`config.mk`:
```
export PLATFORM = asap7
export DESIGN_NAME = syscall_unit_flat
export DESIGN_NICKNAME = d
export VERILOG_FILES = /design/src/rtl/syscall_unit_if.sv /design/src/rtl/syscall_unit.sv /design/src/flat_wrapper.sv
export SDC_FILE = /design/constraint.sdc
export NUM_CORES = 1
export LEC_CHECK = 0
export ABC_AREA = 1
export BUFFER_PORTS_ARGS = -buffer_cell BUFx2_ASAP7_75t_R
export CAP_MARGIN = 20
export CORE_UTILIZATION = 50
export CORNER = TC
export CTS_BUF_LIST = BUFx16f_ASAP7_75t_R
export DETAILED_ROUTE_END_ITERATION = 7
export MAX_ROUTING_LAYER = M5
export PLACE_DENSITY = 0.78
export SYNTH_ARGS = -nofsm -noshare
export SYNTH_HDL_FRONTEND = slang
export SYNTH_SLANG_ARGS = --single-unit
```
`constraint.sdc`:
```
# times in ps, capacitances in fF
create_clock -name clk -period 2640 [get_ports clk]
set_input_delay 528 -clock clk [delete_from_list [all_inputs] [get_ports clk]]
set_output_delay 528 -clock clk [all_outputs]
set_load 2 [all_outputs]
```
`src/rtl/syscall_unit_if.sv`:
```
// Memory read port and console byte stream shared by syscall_unit and its environment.
interface syscall_unit_if;
    logic        mem_rd;
    logic [31:0] mem_addr;
    logic [31:0] mem_rdata;
    logic        mem_ack;
    logic        out_valid;
    logic [7:0]  out_data;
    logic        out_ready;

    // Unit side: issues reads, drives console bytes.
    modport master (
        output mem_rd, mem_addr, out_valid, out_data,
        input  mem_rdata, mem_ack, out_ready
    );

    // Environment side: memory responder and console sink.
    modport slave (
        input  mem_rd, mem_addr, out_valid, out_data,
        output mem_rdata, mem_ack, out_ready
    );
endinterface

```
`src/rtl/syscall_unit.sv`:
```
// Syscall service unit: samples $v0/$a0 when decode flags a syscall, stalls the
// pipeline and streams console bytes for print_int, print_string and print_char.
// exit parks the unit in a sticky halted state until reset.
module syscall_unit #(
    parameter int MAX_STR = 256
) (
    input  logic           clk,
    input  logic           rst_n,
    input  logic           sys_en,
    input  logic [31:0]    v0,
    input  logic [31:0]    a0,
    output logic           stall,
    output logic           halted,
    output logic           err,
    syscall_unit_if.master bus
);
    localparam int CNT_W = $clog2(MAX_STR + 1);

    typedef enum logic [2:0] {
        S_IDLE,
        S_INT_CONV,
        S_INT_EMIT,
        S_STR_REQ,
        S_STR_EMIT,
        S_CHR_EMIT,
        S_DONE,
        S_HALT
    } state_t;

    state_t           state_q, state_d;
    logic [31:0]      arg_q, arg_d;     // captured a0; doubles as the string pointer
    logic             neg_q, neg_d;     // '-' still owed for print_int
    logic [31:0]      mag_q, mag_d;     // remaining magnitude during conversion
    logic [3:0]       idx_q, idx_d;     // conversion: slot to fill; emit: digit to send
    logic [7:0]       byte_q, byte_d;   // string byte waiting for the console
    logic [CNT_W-1:0] sent_q, sent_d;   // string bytes already delivered
    logic             err_q, err_d;

    logic [39:0]      digits_flat;      // 10 BCD digits, slot 0 is least significant
    logic             digit_we;
    logic [3:0]       digit_wdata;
    logic [3:0]       digit_sel;
    logic [31:0]      mag_div;
    logic [7:0]       sel_byte;

    logic             mem_rd_c;
    logic [31:0]      mem_addr_c;
    logic             out_valid_c;
    logic [7:0]       out_data_c;

    assign mag_div     = mag_q / 32'd10;
    assign digit_wdata = 4'(mag_q % 32'd10);
    assign digit_sel   = digits_flat[{idx_q, 2'b00} +: 4];

    // Pick the addressed byte out of the returned word, little-endian.
    always_comb begin
        sel_byte = bus.mem_rdata[7:0];
        case (arg_q[1:0])
            2'd0: sel_byte = bus.mem_rdata[7:0];
            2'd1: sel_byte = bus.mem_rdata[15:8];
            2'd2: sel_byte = bus.mem_rdata[23:16];
            2'd3: sel_byte = bus.mem_rdata[31:24];
            default: sel_byte = bus.mem_rdata[7:0];
        endcase
    end

    // Digit buffer: each slot loads only while conversion points at it.
    genvar gi;
    generate
        for (gi = 0; gi < 10; gi++) begin : g_digit
            logic [3:0] slot_q;
            // Store the remainder produced this cycle into this slot.
            always_ff @(posedge clk or negedge rst_n) begin
                if (!rst_n) begin
                    slot_q <= '0;
                end else if (digit_we && (idx_q == 4'(gi))) begin
                    slot_q <= digit_wdata;
                end
            end
            assign digits_flat[gi*4 +: 4] = slot_q;
        end
    endgenerate

    // Next-state, datapath updates and all handshake outputs.
    always_comb begin
        state_d     = state_q;
        arg_d       = arg_q;
        neg_d       = neg_q;
        mag_d       = mag_q;
        idx_d       = idx_q;
        byte_d      = byte_q;
        sent_d      = sent_q;
        err_d       = 1'b0;
        digit_we    = 1'b0;
        stall       = 1'b0;
        mem_rd_c    = 1'b0;
        mem_addr_c  = '0;
        out_valid_c = 1'b0;
        out_data_c  = '0;

        case (state_q)
            S_IDLE: begin
                if (sys_en) begin
                    // Stall combinationally so the PC holds on this very edge.
                    stall  = 1'b1;
                    arg_d  = a0;
                    neg_d  = a0[31];
                    mag_d  = a0[31] ? (~a0 + 32'd1) : a0;
                    idx_d  = '0;
                    sent_d = '0;
                    case (v0)
                        32'd1:   state_d = S_INT_CONV;
                        32'd4:   state_d = S_STR_REQ;
                        32'd11:  state_d = S_CHR_EMIT;
                        32'd10:  state_d = S_HALT;
                        default: begin
                            state_d = S_DONE;
                            err_d   = 1'b1;
                        end
                    endcase
                end
            end

            S_INT_CONV: begin
                stall    = 1'b1;
                digit_we = 1'b1;
                mag_d    = mag_div;
                // At least one digit is always stored, so zero prints as "0".
                if (mag_div == 32'd0) begin
                    state_d = S_INT_EMIT;
                end else begin
                    idx_d = idx_q + 4'd1;
                end
            end

            S_INT_EMIT: begin
                stall       = 1'b1;
                out_valid_c = 1'b1;
                out_data_c  = neg_q ? 8'h2D : {4'h3, digit_sel};
                if (bus.out_ready) begin
                    if (neg_q) begin
                        neg_d = 1'b0;
                    end else if (idx_q == 4'd0) begin
                        state_d = S_DONE;
                    end else begin
                        idx_d = idx_q - 4'd1;
                    end
                end
            end

            S_STR_REQ: begin
                stall      = 1'b1;
                mem_rd_c   = 1'b1;
                mem_addr_c = {arg_q[31:2], 2'b00};
                if (bus.mem_ack) begin
                    // NUL terminates silently; the byte budget truncates long strings.
                    if ((sel_byte == 8'h00) || (sent_q == CNT_W'(MAX_STR))) begin
                        state_d = S_DONE;
                    end else begin
                        byte_d  = sel_byte;
                        state_d = S_STR_EMIT;
                    end
                end
            end

            S_STR_EMIT: begin
                stall       = 1'b1;
                out_valid_c = 1'b1;
                out_data_c  = byte_q;
                if (bus.out_ready) begin
                    arg_d   = arg_q + 32'd1;
                    sent_d  = sent_q + CNT_W'(1);
                    state_d = S_STR_REQ;
                end
            end

            S_CHR_EMIT: begin
                stall       = 1'b1;
                out_valid_c = 1'b1;
                out_data_c  = arg_q[7:0];
                if (bus.out_ready) begin
                    state_d = S_DONE;
                end
            end

            S_DONE: begin
                // One unstalled cycle lets the PC step past the syscall.
                state_d = S_IDLE;
            end

            S_HALT: begin
                stall = 1'b1;
            end

            default: begin
                state_d = S_IDLE;
            end
        endcase
    end

    // State and datapath registers.
    always_ff @(posedge clk or negedge rst_n) begin
        if (!rst_n) begin
            state_q <= S_IDLE;
            arg_q   <= '0;
            neg_q   <= 1'b0;
            mag_q   <= '0;
            idx_q   <= '0;
            byte_q  <= '0;
            sent_q  <= '0;
            err_q   <= 1'b0;
        end else begin
            state_q <= state_d;
            arg_q   <= arg_d;
            neg_q   <= neg_d;
            mag_q   <= mag_d;
            idx_q   <= idx_d;
            byte_q  <= byte_d;
            sent_q  <= sent_d;
            err_q   <= err_d;
        end
    end

    assign halted        = (state_q == S_HALT);
    assign err           = err_q;
    assign bus.mem_rd    = mem_rd_c;
    assign bus.mem_addr  = mem_addr_c;
    assign bus.out_valid = out_valid_c;
    assign bus.out_data  = out_data_c;
endmodule

```
`src/flat_wrapper.sv`:
```
// flat-port wrapper written by rule: the top's interface ports become plain ports
module syscall_unit_flat 
#(
    parameter int MAX_STR = 256
)
  (clk, rst_n, sys_en, v0, a0, stall, halted, err, bus_mem_rd, bus_mem_addr, bus_out_valid, bus_out_data, bus_mem_rdata, bus_mem_ack, bus_out_ready);
  syscall_unit_if bus_i ();
  input  logic clk;
  input  logic rst_n;
  input  logic sys_en;
  input  logic [31:0] v0;
  input  logic [31:0] a0;
  output logic stall;
  output logic halted;
  output logic err;
  output wire logic [$bits(bus_i.mem_rd)-1:0] bus_mem_rd;
  output wire logic [$bits(bus_i.mem_addr)-1:0] bus_mem_addr;
  output wire logic [$bits(bus_i.out_valid)-1:0] bus_out_valid;
  output wire logic [$bits(bus_i.out_data)-1:0] bus_out_data;
  input wire logic [$bits(bus_i.mem_rdata)-1:0] bus_mem_rdata;
  input wire logic [$bits(bus_i.mem_ack)-1:0] bus_mem_ack;
  input wire logic [$bits(bus_i.out_ready)-1:0] bus_out_ready;
  assign bus_mem_rd = bus_i.mem_rd;
  assign bus_mem_addr = bus_i.mem_addr;
  assign bus_out_valid = bus_i.out_valid;
  assign bus_out_data = bus_i.out_data;
  assign bus_i.mem_rdata = bus_mem_rdata;
  assign bus_i.mem_ack = bus_mem_ack;
  assign bus_i.out_ready = bus_out_ready;
  syscall_unit #(.MAX_STR(MAX_STR)) u_core (.clk(clk), .rst_n(rst_n), .sys_en(sys_en), .v0(v0), .a0(a0), .stall(stall), .halted(halted), .err(err), .bus(bus_i));
endmodule
```
==> results of run 1 <==
[state kept, by name, indices dropped and copies added, names as in the netlist]
name / cells
u_core.arg_q: 32
u_core.mag_q: 32
u_core.state_q: 3
u_core.g_digit.slot_q: 40
u_core.idx_q: 4
u_core.sent_q: 9
u_core.neg_q: 1
u_core.byte_q: 8
u_core.err: 1
[synth_stat cells (all sizes together)]
cell,instances,area share
AND5,3,0.0019
NOR2,147,0.071
OAI22,8,0.0064
NOR3,13,0.012
TIEHI,1,0.00024
BUF,66,0.027
AO32,13,0.0083
TIELO,1,0.00024
AND2,55,0.026
OR5,5,0.0032
DFFASRHQN,130,0.27
OA211,11,0.0070
AO22,10,0.0072
OA21,42,0.023
NAND3,31,0.027
XNOR2,4,0.0035
AOI211,13,0.012
OR4,15,0.0083
AND4,2,0.0011
AOI221,3,0.0033
AOI21,97,0.062
OR2,2,0.00095
XOR2,65,0.057
AO211,1,0.0013
OAI21,89,0.057
OR3,16,0.0077
AO221,43,0.034
OA22,1,0.00079
AND3,114,0.055
AOI22,8,0.0064
AO21,133,0.064
INV,268,0.066
NAND2,143,0.070
[layout make-up]
type                    instances  area [sq um]  share of cell area
multi-input cells            1087           117               0.563
inverters                     268          12.1              0.0579
clock buffers                  17          5.45              0.0262
well taps                     140          4.08              0.0196
tie cells                     132          5.77              0.0277
repair buffers                149          11.0              0.0528
flip-flops and latches        130          49.3               0.237
clock inverters                15          3.38              0.0163
[per-stage QoR]
step                utilization  worst slack (ps)
global placement          0.551               354
CTS                       0.576               275
global route              0.576               173
finish                    0.576               266
detailed placement        0.551               289
floorplan                     -               453
[logic make-up (layout without fill, tap and decap cells)]
kind of cell	count (synthesis)	after routing	share of synthesized area
other cells	2	132	0.000477
buf+inv	334	449	0.0930
simple gates	546	546	0.285
compound gates	472	472	0.292
xor+xnor	69	69	0.0605
flops	130	130	0.269
[per-layer routing]
layer  vias to the layer above  wire length (um)  global-route usage
M7                           -                 0                   -
M6                           0                 0                   -
M5                           0                72              0.0196
M4                          89               516              0.0396
M3                         910              2010               0.229
M2                        7855              1460               0.252
M1                        5536                 -                   -
[worst max-delay path: cells and delay by family (launching register included)]
kind,cells,cell delay [ps]
compound gates,33,887
xor+xnor,11,461
buf+inv,10,178
flops,1,78
simple gates,34,721
[path summary, 6_finish.rpt]
path | start | end | slack, ps | depth (start not counted)
max in group asynchronous | rst_n | u_core.mag_q[17] | 1958 | 2
min reg2reg | u_core.mag_q[0] | u_core.mag_q[0] | 56 | 1
max | u_core.mag_q[31] | u_core.g_digit[3].slot_q[2] | 266 | 88
min in group asynchronous | rst_n | u_core.mag_q[13] | 497 | 1
min | u_core.mag_q[0] | u_core.mag_q[0] | 56 | 1
max reg2reg | u_core.mag_q[31] | u_core.g_digit[3].slot_q[2] | 266 | 88
==> flow_metrics.env, run 1 <==
export IMPL_start_util=0.508
export IMPL_hold_viol=0
export IMPL_die_area_sq_um=448
export IMPL_num_antenna_cells=0
export IMPL_wire_per_inst_um=2.09
export IMPL_yosysSeqAreaShare=0.269
export IMPL_worst_setup_path_end_kind="flop"
export IMPL_ys_types=45
export IMPL_grt_max_degree=80
export IMPL_grt_overflow=0
export IMPL_drive_above_1_share=0.220
export IMPL_drc=0
export IMPL_rows=70
export IMPL_wl_mm=4.06
export IMPL_syn_inst=1553
export IMPL_tritoncts="done"
export IMPL_track_usage=0.144
export IMPL_fillers=1891
export IMPL_rsz0062_at_grt="no"
export IMPL_cp_slowest_cell="DFFASRHQNx1"
export IMPL_relSlewSlack=0.143
export IMPL_firstDrtPassIters=4
export IMPL_clk_path_buf_depth=2
export IMPL_slowest_delay_ps=78
export IMPL_viasPerCell=7.43
export IMPL_crit_top_cell="AOI21x1"
export IMPL_cts_reportedPaths_clkPinSlew_ps=13
export IMPL_postSynthAreaPerCell_sq_um=0.118
export IMPL_cp_required_ps=2679
export IMPL_area_growth_synth_to_final_pct=13.4
export IMPL_detailed_place_hpwl_mm=3.06
export IMPL_num_vias=14400
export IMPL_period_share=0.899
export IMPL_die_x_um=21.2
export IMPL_io_pins=146
export IMPL_period_minus_slack_ps=2374
export IMPL_finalWeightedCongestion=0.662
export IMPL_fin_area_sq_um=208
export IMPL_arrival_ps=2414
export IMPL_die_h_um=21.2
export IMPL_grt_pass1_wl_mm=6.56
export IMPL_tightestPinTransition_ps=274
export IMPL_numCtsBuffers=17
export IMPL_finalNetCount=1886
export IMPL_critPathMaxFanout=10
export IMPL_htreeDepth=4
export IMPL_grt_pass1_vias=13400
export IMPL_cts_root_buf="BUFx16f"
export IMPL_dpl_cell_area_sq_um=199
export IMPL_dp_cells=1906
export IMPL_setup_violations=0
export IMPL_final_antenna_net_count=0
export IMPL_slew_viol_final=0
export IMPL_status="completed"
export IMPL_clock_latency_ps=63
export IMPL_drt_iter0_drc=376
export IMPL_finalSetupTns_ps=0
export IMPL_hold_buffers=0
export IMPL_hp_class="reg2reg"
export IMPL_yosysWarnings=1
export IMPL_syn_cell_area_sq_um=184
export IMPL_layout_common_cells="INVx1, NOR2x1, BUFx2"
export IMPL_hold_slack_ps=56.1
export IMPL_port_buffers=143
export IMPL_max_freq_mhz=421
export IMPL_ys_ff_latch=130
export IMPL_fin_worst_skew_ps=9.09
export IMPL_final_common_cell="INVx1"
export IMPL_instances_no_fill=1938
export IMPL_start_kind="flop"
export IMPL_core_area_sq_um=361
export IMPL_clock_sinks=130
export IMPL_maxCapViolCount=0
export IMPL_postCtsSetupBuffers=0
export IMPL_ctsResizeCount=0
export IMPL_critical_path_class="reg2reg"
Power of run 1 is left out: the tool's default activity adds up to more than one toggle a clock period on the data nets, which glitch-free logic cannot reach.
==> inputs of run 2 (changes only) <==
Clock period 2640 ps to 2520 ps, I/O delays scaled along.
==> flow_metrics.env, run 2 (synthesized netlist as in run 1, its figures left out) <==
export IMPL_status="completed"
export IMPL_hold_buffers=0
export IMPL_finalSetupTns_ps=0
export IMPL_crit_top_cell="AOI21x1"
export IMPL_tritoncts="done"
export IMPL_grt_pass1_wl_mm=6.54
export IMPL_rsz0062_at_grt="no"
export IMPL_cts_reportedPaths_clkPinSlew_ps=14
export IMPL_die_h_um=21.2
export IMPL_clk_path_buf_depth=2
export IMPL_finalWeightedCongestion=0.662
export IMPL_grt_max_degree=80
export IMPL_top_regs="u_core.g_digit.slot_q x40, u_core.arg_q x32, u_core.mag_q x32"
export IMPL_tightestPinTransition_ps=270
export IMPL_drt_iter0_drc=331
export IMPL_area_growth_synth_to_final_pct=13.4
export IMPL_setup_violations=0
export IMPL_relSlewSlack=0.156
export IMPL_track_usage=0.144
export IMPL_grt_pass1_vias=13300
export IMPL_viasPerCell=7.51
export IMPL_worst_setup_path_end_kind="flop"
export IMPL_largest_reg_flops=40
export IMPL_rows=70
export IMPL_die_x_um=21.2
export IMPL_dp_cells=1906
export IMPL_clock_sinks=130
export IMPL_drive_above_1_share=0.220
export IMPL_fin_worst_skew_ps=9.25
export IMPL_die_area_sq_um=448
export IMPL_hold_viol=0
export IMPL_top_register="u_core.g_digit.slot_q"
export IMPL_max_freq_mhz=422
export IMPL_start_kind="flop"
export IMPL_arrival_ps=2411
export IMPL_core_area_sq_um=361
export IMPL_ctsResizeCount=0
export IMPL_slowest_delay_ps=79
export IMPL_wire_per_inst_um=2.12
export IMPL_finalNetCount=1886
export IMPL_cts_root_buf="BUFx16f"
export IMPL_io_pins=146
export IMPL_port_buffers=143
export IMPL_num_vias=14600
export IMPL_start_util=0.508
export IMPL_final_common_cell="INVx1"
export IMPL_wl_mm=4.10
export IMPL_instances_no_fill=1938
export IMPL_clock_latency_ps=64
export IMPL_detailed_place_hpwl_mm=3.05
export IMPL_cp_slowest_cell="DFFASRHQNx1"
export IMPL_numCtsBuffers=17
export IMPL_drc=0
export IMPL_layout_common_cells="INVx1, NOR2x1, BUFx2"
export IMPL_slew_viol_final=0
export IMPL_num_antenna_cells=0
export IMPL_hp_class="reg2reg"
export IMPL_period_minus_slack_ps=2371
export IMPL_htreeDepth=4
export IMPL_postCtsSetupBuffers=0
export IMPL_grt_overflow=0
export IMPL_critical_path_class="reg2reg"
export IMPL_maxCapViolCount=0
export IMPL_period_share=0.941
export IMPL_critPathMaxFanout=10
export IMPL_firstDrtPassIters=6
export IMPL_cp_required_ps=2560
export IMPL_final_antenna_net_count=0
==> run 2: cell types whose count changed in the layout (fill, tap and decap cells not counted), moves of 2 or more <==
cell and change:
CKINVDCx5p33 -3, CKINVDCx6p67 +3, INVx4 +3, INVx5 +2, INVx6 -2
==> run 2: worst paths after layout <==
| kind | start | to | slack (ps) | cells past startpoint |
|---|---|---|---|---|
| worst max-delay path | u_core.mag_q[31] | u_core.g_digit[6].slot_q[2] | 149 | 88 |
| min in group asynchronous | rst_n | u_core.arg_q[5] | 477 | 1 |
| max in group asynchronous | rst_n | u_core.arg_q[17] | 1875 | 2 |
| worst max register to register | u_core.mag_q[31] | u_core.g_digit[6].slot_q[2] | 149 | 88 |
| worst min-delay path | u_core.mag_q[0] | u_core.mag_q[0] | 56 | 1 |
| worst min register to register | u_core.mag_q[0] | u_core.mag_q[0] | 56 | 1 |
==> run 2: layer usage <==
metal / vias to the layer above / track usage / routed length [um]
M4: 103 / 0.0377 / 523
M2: 7957 / 0.257 / 1480
M6: 0 / - / 0
M7: - / - / 0
M1: 5537 / - / -
M5: 0 / 0.0180 / 68
M3: 966 / 0.226 / 2030
==> run 2: cell type report <==
type | count | area [sq um]
clock buffer | 17 | 5.45
clock inverter | 15 | 3.43
fill | 1832 | 153
inverter | 268 | 12.1
multi-input combinational | 1087 | 117
sequential | 130 | 49.3
tap | 140 | 4.08
tie | 132 | 5.77
timing repair buffer | 149 | 11.0
==> run 2: critical path: cells and delay by family (launching register included) <==
kind	cells	cell delay, ps
compound gates	33	887
simple gates	34	714
xor+xnor	11	463
buf+inv	10	179
flops	1	79
==> run 2: through the flow <==
stage	setup slack (ps)	hold slack (ps)	util	cell area (sq um)
after detailed placement	170	56.5	0.551	199
after CTS	157	56.2	0.576	208
final	149	56.0	0.576	208
after floorplan	333	54.8	-	189
after global placement	234	56.4	0.551	199
after global routing	50.1	59.0	0.576	208
Power of run 2 is left out for the same reason.
==> inputs of run 3 (changes only) <==
Settings changed: PLACE_DENSITY 0.78 to 0.81.
Clock period 2520 ps to 2160 ps, I/O delays scaled along.
==> flow_metrics.env, run 3 (synthesized netlist as in run 1, its figures left out) <==
export IMPL_layout_common_cells="INVx1, BUFx2, NOR2x1"
export IMPL_dp_cells=1936
export IMPL_numCtsBuffers=17
export IMPL_hp_class="reg2reg"
export IMPL_clk_path_buf_depth=2
export IMPL_instances_no_fill=2054
export IMPL_critical_path_class="reg2reg"
export IMPL_top_regs="u_core.g_digit.slot_q x40, u_core.arg_q x32, u_core.mag_q x32"
export IMPL_drt_iter0_drc=421
export IMPL_hold_slack_ps=58.5
export IMPL_cts_root_buf="BUFx16f"
export IMPL_cp_required_ps=2201
export IMPL_fin_ws_ps=-20.7
export IMPL_drive_above_1_share=0.278
export IMPL_grt_overflow=0
export IMPL_clock_sinks=130
export IMPL_finalWeightedCongestion=0.652
export IMPL_die_area_sq_um=448
export IMPL_track_usage=0.143
export IMPL_finalNetCount=2002
export IMPL_crit_top_cell="AOI21x1"
export IMPL_arrival_ps=2221
export IMPL_setup_violations=38
export IMPL_fin_worst_skew_ps=11.4
export IMPL_grt_pass1_wl_mm=6.55
export IMPL_start_util=0.508
export IMPL_start_kind="flop"
export IMPL_firstDrtPassIters=4
export IMPL_rows=70
export IMPL_num_vias=15000
export IMPL_slowest_delay_ps=81
export IMPL_port_buffers=143
export IMPL_htreeDepth=4
export IMPL_status="finished with violations"
export IMPL_final_util=0.603
export IMPL_final_antenna_net_count=0
export IMPL_io_pins=146
export IMPL_largest_reg_flops=40
export IMPL_slew_viol_final=0
export IMPL_fillers=1767
export IMPL_drc=0
export IMPL_final_common_cell="INVx1"
export IMPL_detailed_place_hpwl_mm=3.04
export IMPL_period_share=1.01
export IMPL_worst_setup_path_end_kind="flop"
export IMPL_period_minus_slack_ps=2181
export IMPL_cp_slowest_cell="DFFASRHQNx1"
export IMPL_core_area_sq_um=361
export IMPL_die_h_um=21.2
export IMPL_tightestPinTransition_ps=263
export IMPL_violations="negative setup slack"
export IMPL_wl_mm=4.13
export IMPL_max_freq_mhz=459
export IMPL_tritoncts="done"
export IMPL_top_register="u_core.g_digit.slot_q"
export IMPL_relSlewSlack=0.179
export IMPL_wire_per_inst_um=2.01
export IMPL_rsz0062_at_grt="yes"
export IMPL_grt_max_degree=75
export IMPL_hold_viol=0
export IMPL_maxCapViolCount=0
export IMPL_cts_reportedPaths_clkPinSlew_ps=12
export IMPL_viasPerCell=7.29
export IMPL_die_x_um=21.2
export IMPL_num_antenna_cells=0
export IMPL_grt_pass1_vias=13800
export IMPL_critPathMaxFanout=5
export IMPL_clock_latency_ps=65
export IMPL_area_growth_synth_to_final_pct=18.8
[run 3: changes by cell type in the layout (fill, tap and decap cells not counted), moves of 4 or more]
| cell | previous run | this run |
|---|---|---|
| BUFx6f | 0 | 9 |
| CKINVDCx6p67 | 6 | 0 |
| INVx2 | 17 | 30 |
| NAND2x1 | 136 | 125 |
| BUFx3 | 6 | 110 |
| NAND2x2 | 7 | 18 |
| NOR2x1 | 143 | 139 |
| NOR2x2 | 4 | 8 |
[run 3: path summary, 6_finish.rpt]
path / cells past startpoint / to / slack [ps] / from
hold / removal: 1 / u_core.mag_q[0] / 59 / u_core.mag_q[0]
setup / recovery: 88 / u_core.state_q[2] / -21 / u_core.mag_q[31]
setup reg to reg: 88 / u_core.state_q[2] / -21 / u_core.mag_q[31]
max in group asynchronous: 2 / u_core.g_digit[0].slot_q[3] / 1588 / rst_n
min in group asynchronous: 1 / u_core.mag_q[8] / 401 / rst_n
hold reg to reg: 1 / u_core.mag_q[0] / 59 / u_core.mag_q[0]
[run 3: area by class of cell]
type / instances / area, sq um / share of cell area
inverter: 268 / 12.1 / 0.0556
clock buffer: 17 / 5.45 / 0.0250
timing repair buffer: 262 / 21.4 / 0.0981
clock inverter: 15 / 0.948 / 0.00435
tap: 140 / 4.08 / 0.0187
tie: 132 / 5.77 / 0.0265
multi-input combinational: 1090 / 119 / 0.546
sequential: 130 / 49.3 / 0.226
[run 3: critical path: cells and delay by family (launching register included)]
family | cells | cell delay, ps
and+or+nand+nor | 38 | 782
xor gates and xnor gates | 8 | 322
AOI/OAI and AO/OA | 29 | 684
buffers and inverters | 13 | 264
DFF | 1 | 81
[run 3: per-stage QoR]
| step | setup WS, ps | area (sq um) | TNS [ps] |
|---|---|---|---|
| floorplan | -8.11 | 190 | -75.8 |
| global placement | -27.3 | 202 | -428 |
| detailed placement | -76.5 | 202 | -2129 |
| CTS | 0.292 | 214 | 0 |
| global route | -104 | 218 | -3572 |
| finish | -20.7 | 218 | -502 |
[run 3: timing repair]
item | in CTS | in global routing
endpoints found under the hold margin | 0 | 0
pin swaps | 59 | 111
endpoints found under the setup margin | 38 | 39
setup buffers | 47 | 36
resized for setup | 9 | 12
gates cloned | 3 | 0
hold buffers | 0 | 0
[run 3: per-layer routing]
metal	share of wire	track usage	wire, um
M2	0.34	0.251	1400
M6	0	-	0
M4	0.13	0.0314	554
M5	0.022	0.0222	90
M7	0	-	0
M3	0.50	0.228	2080
Power of run 3 is left out for the same reason.
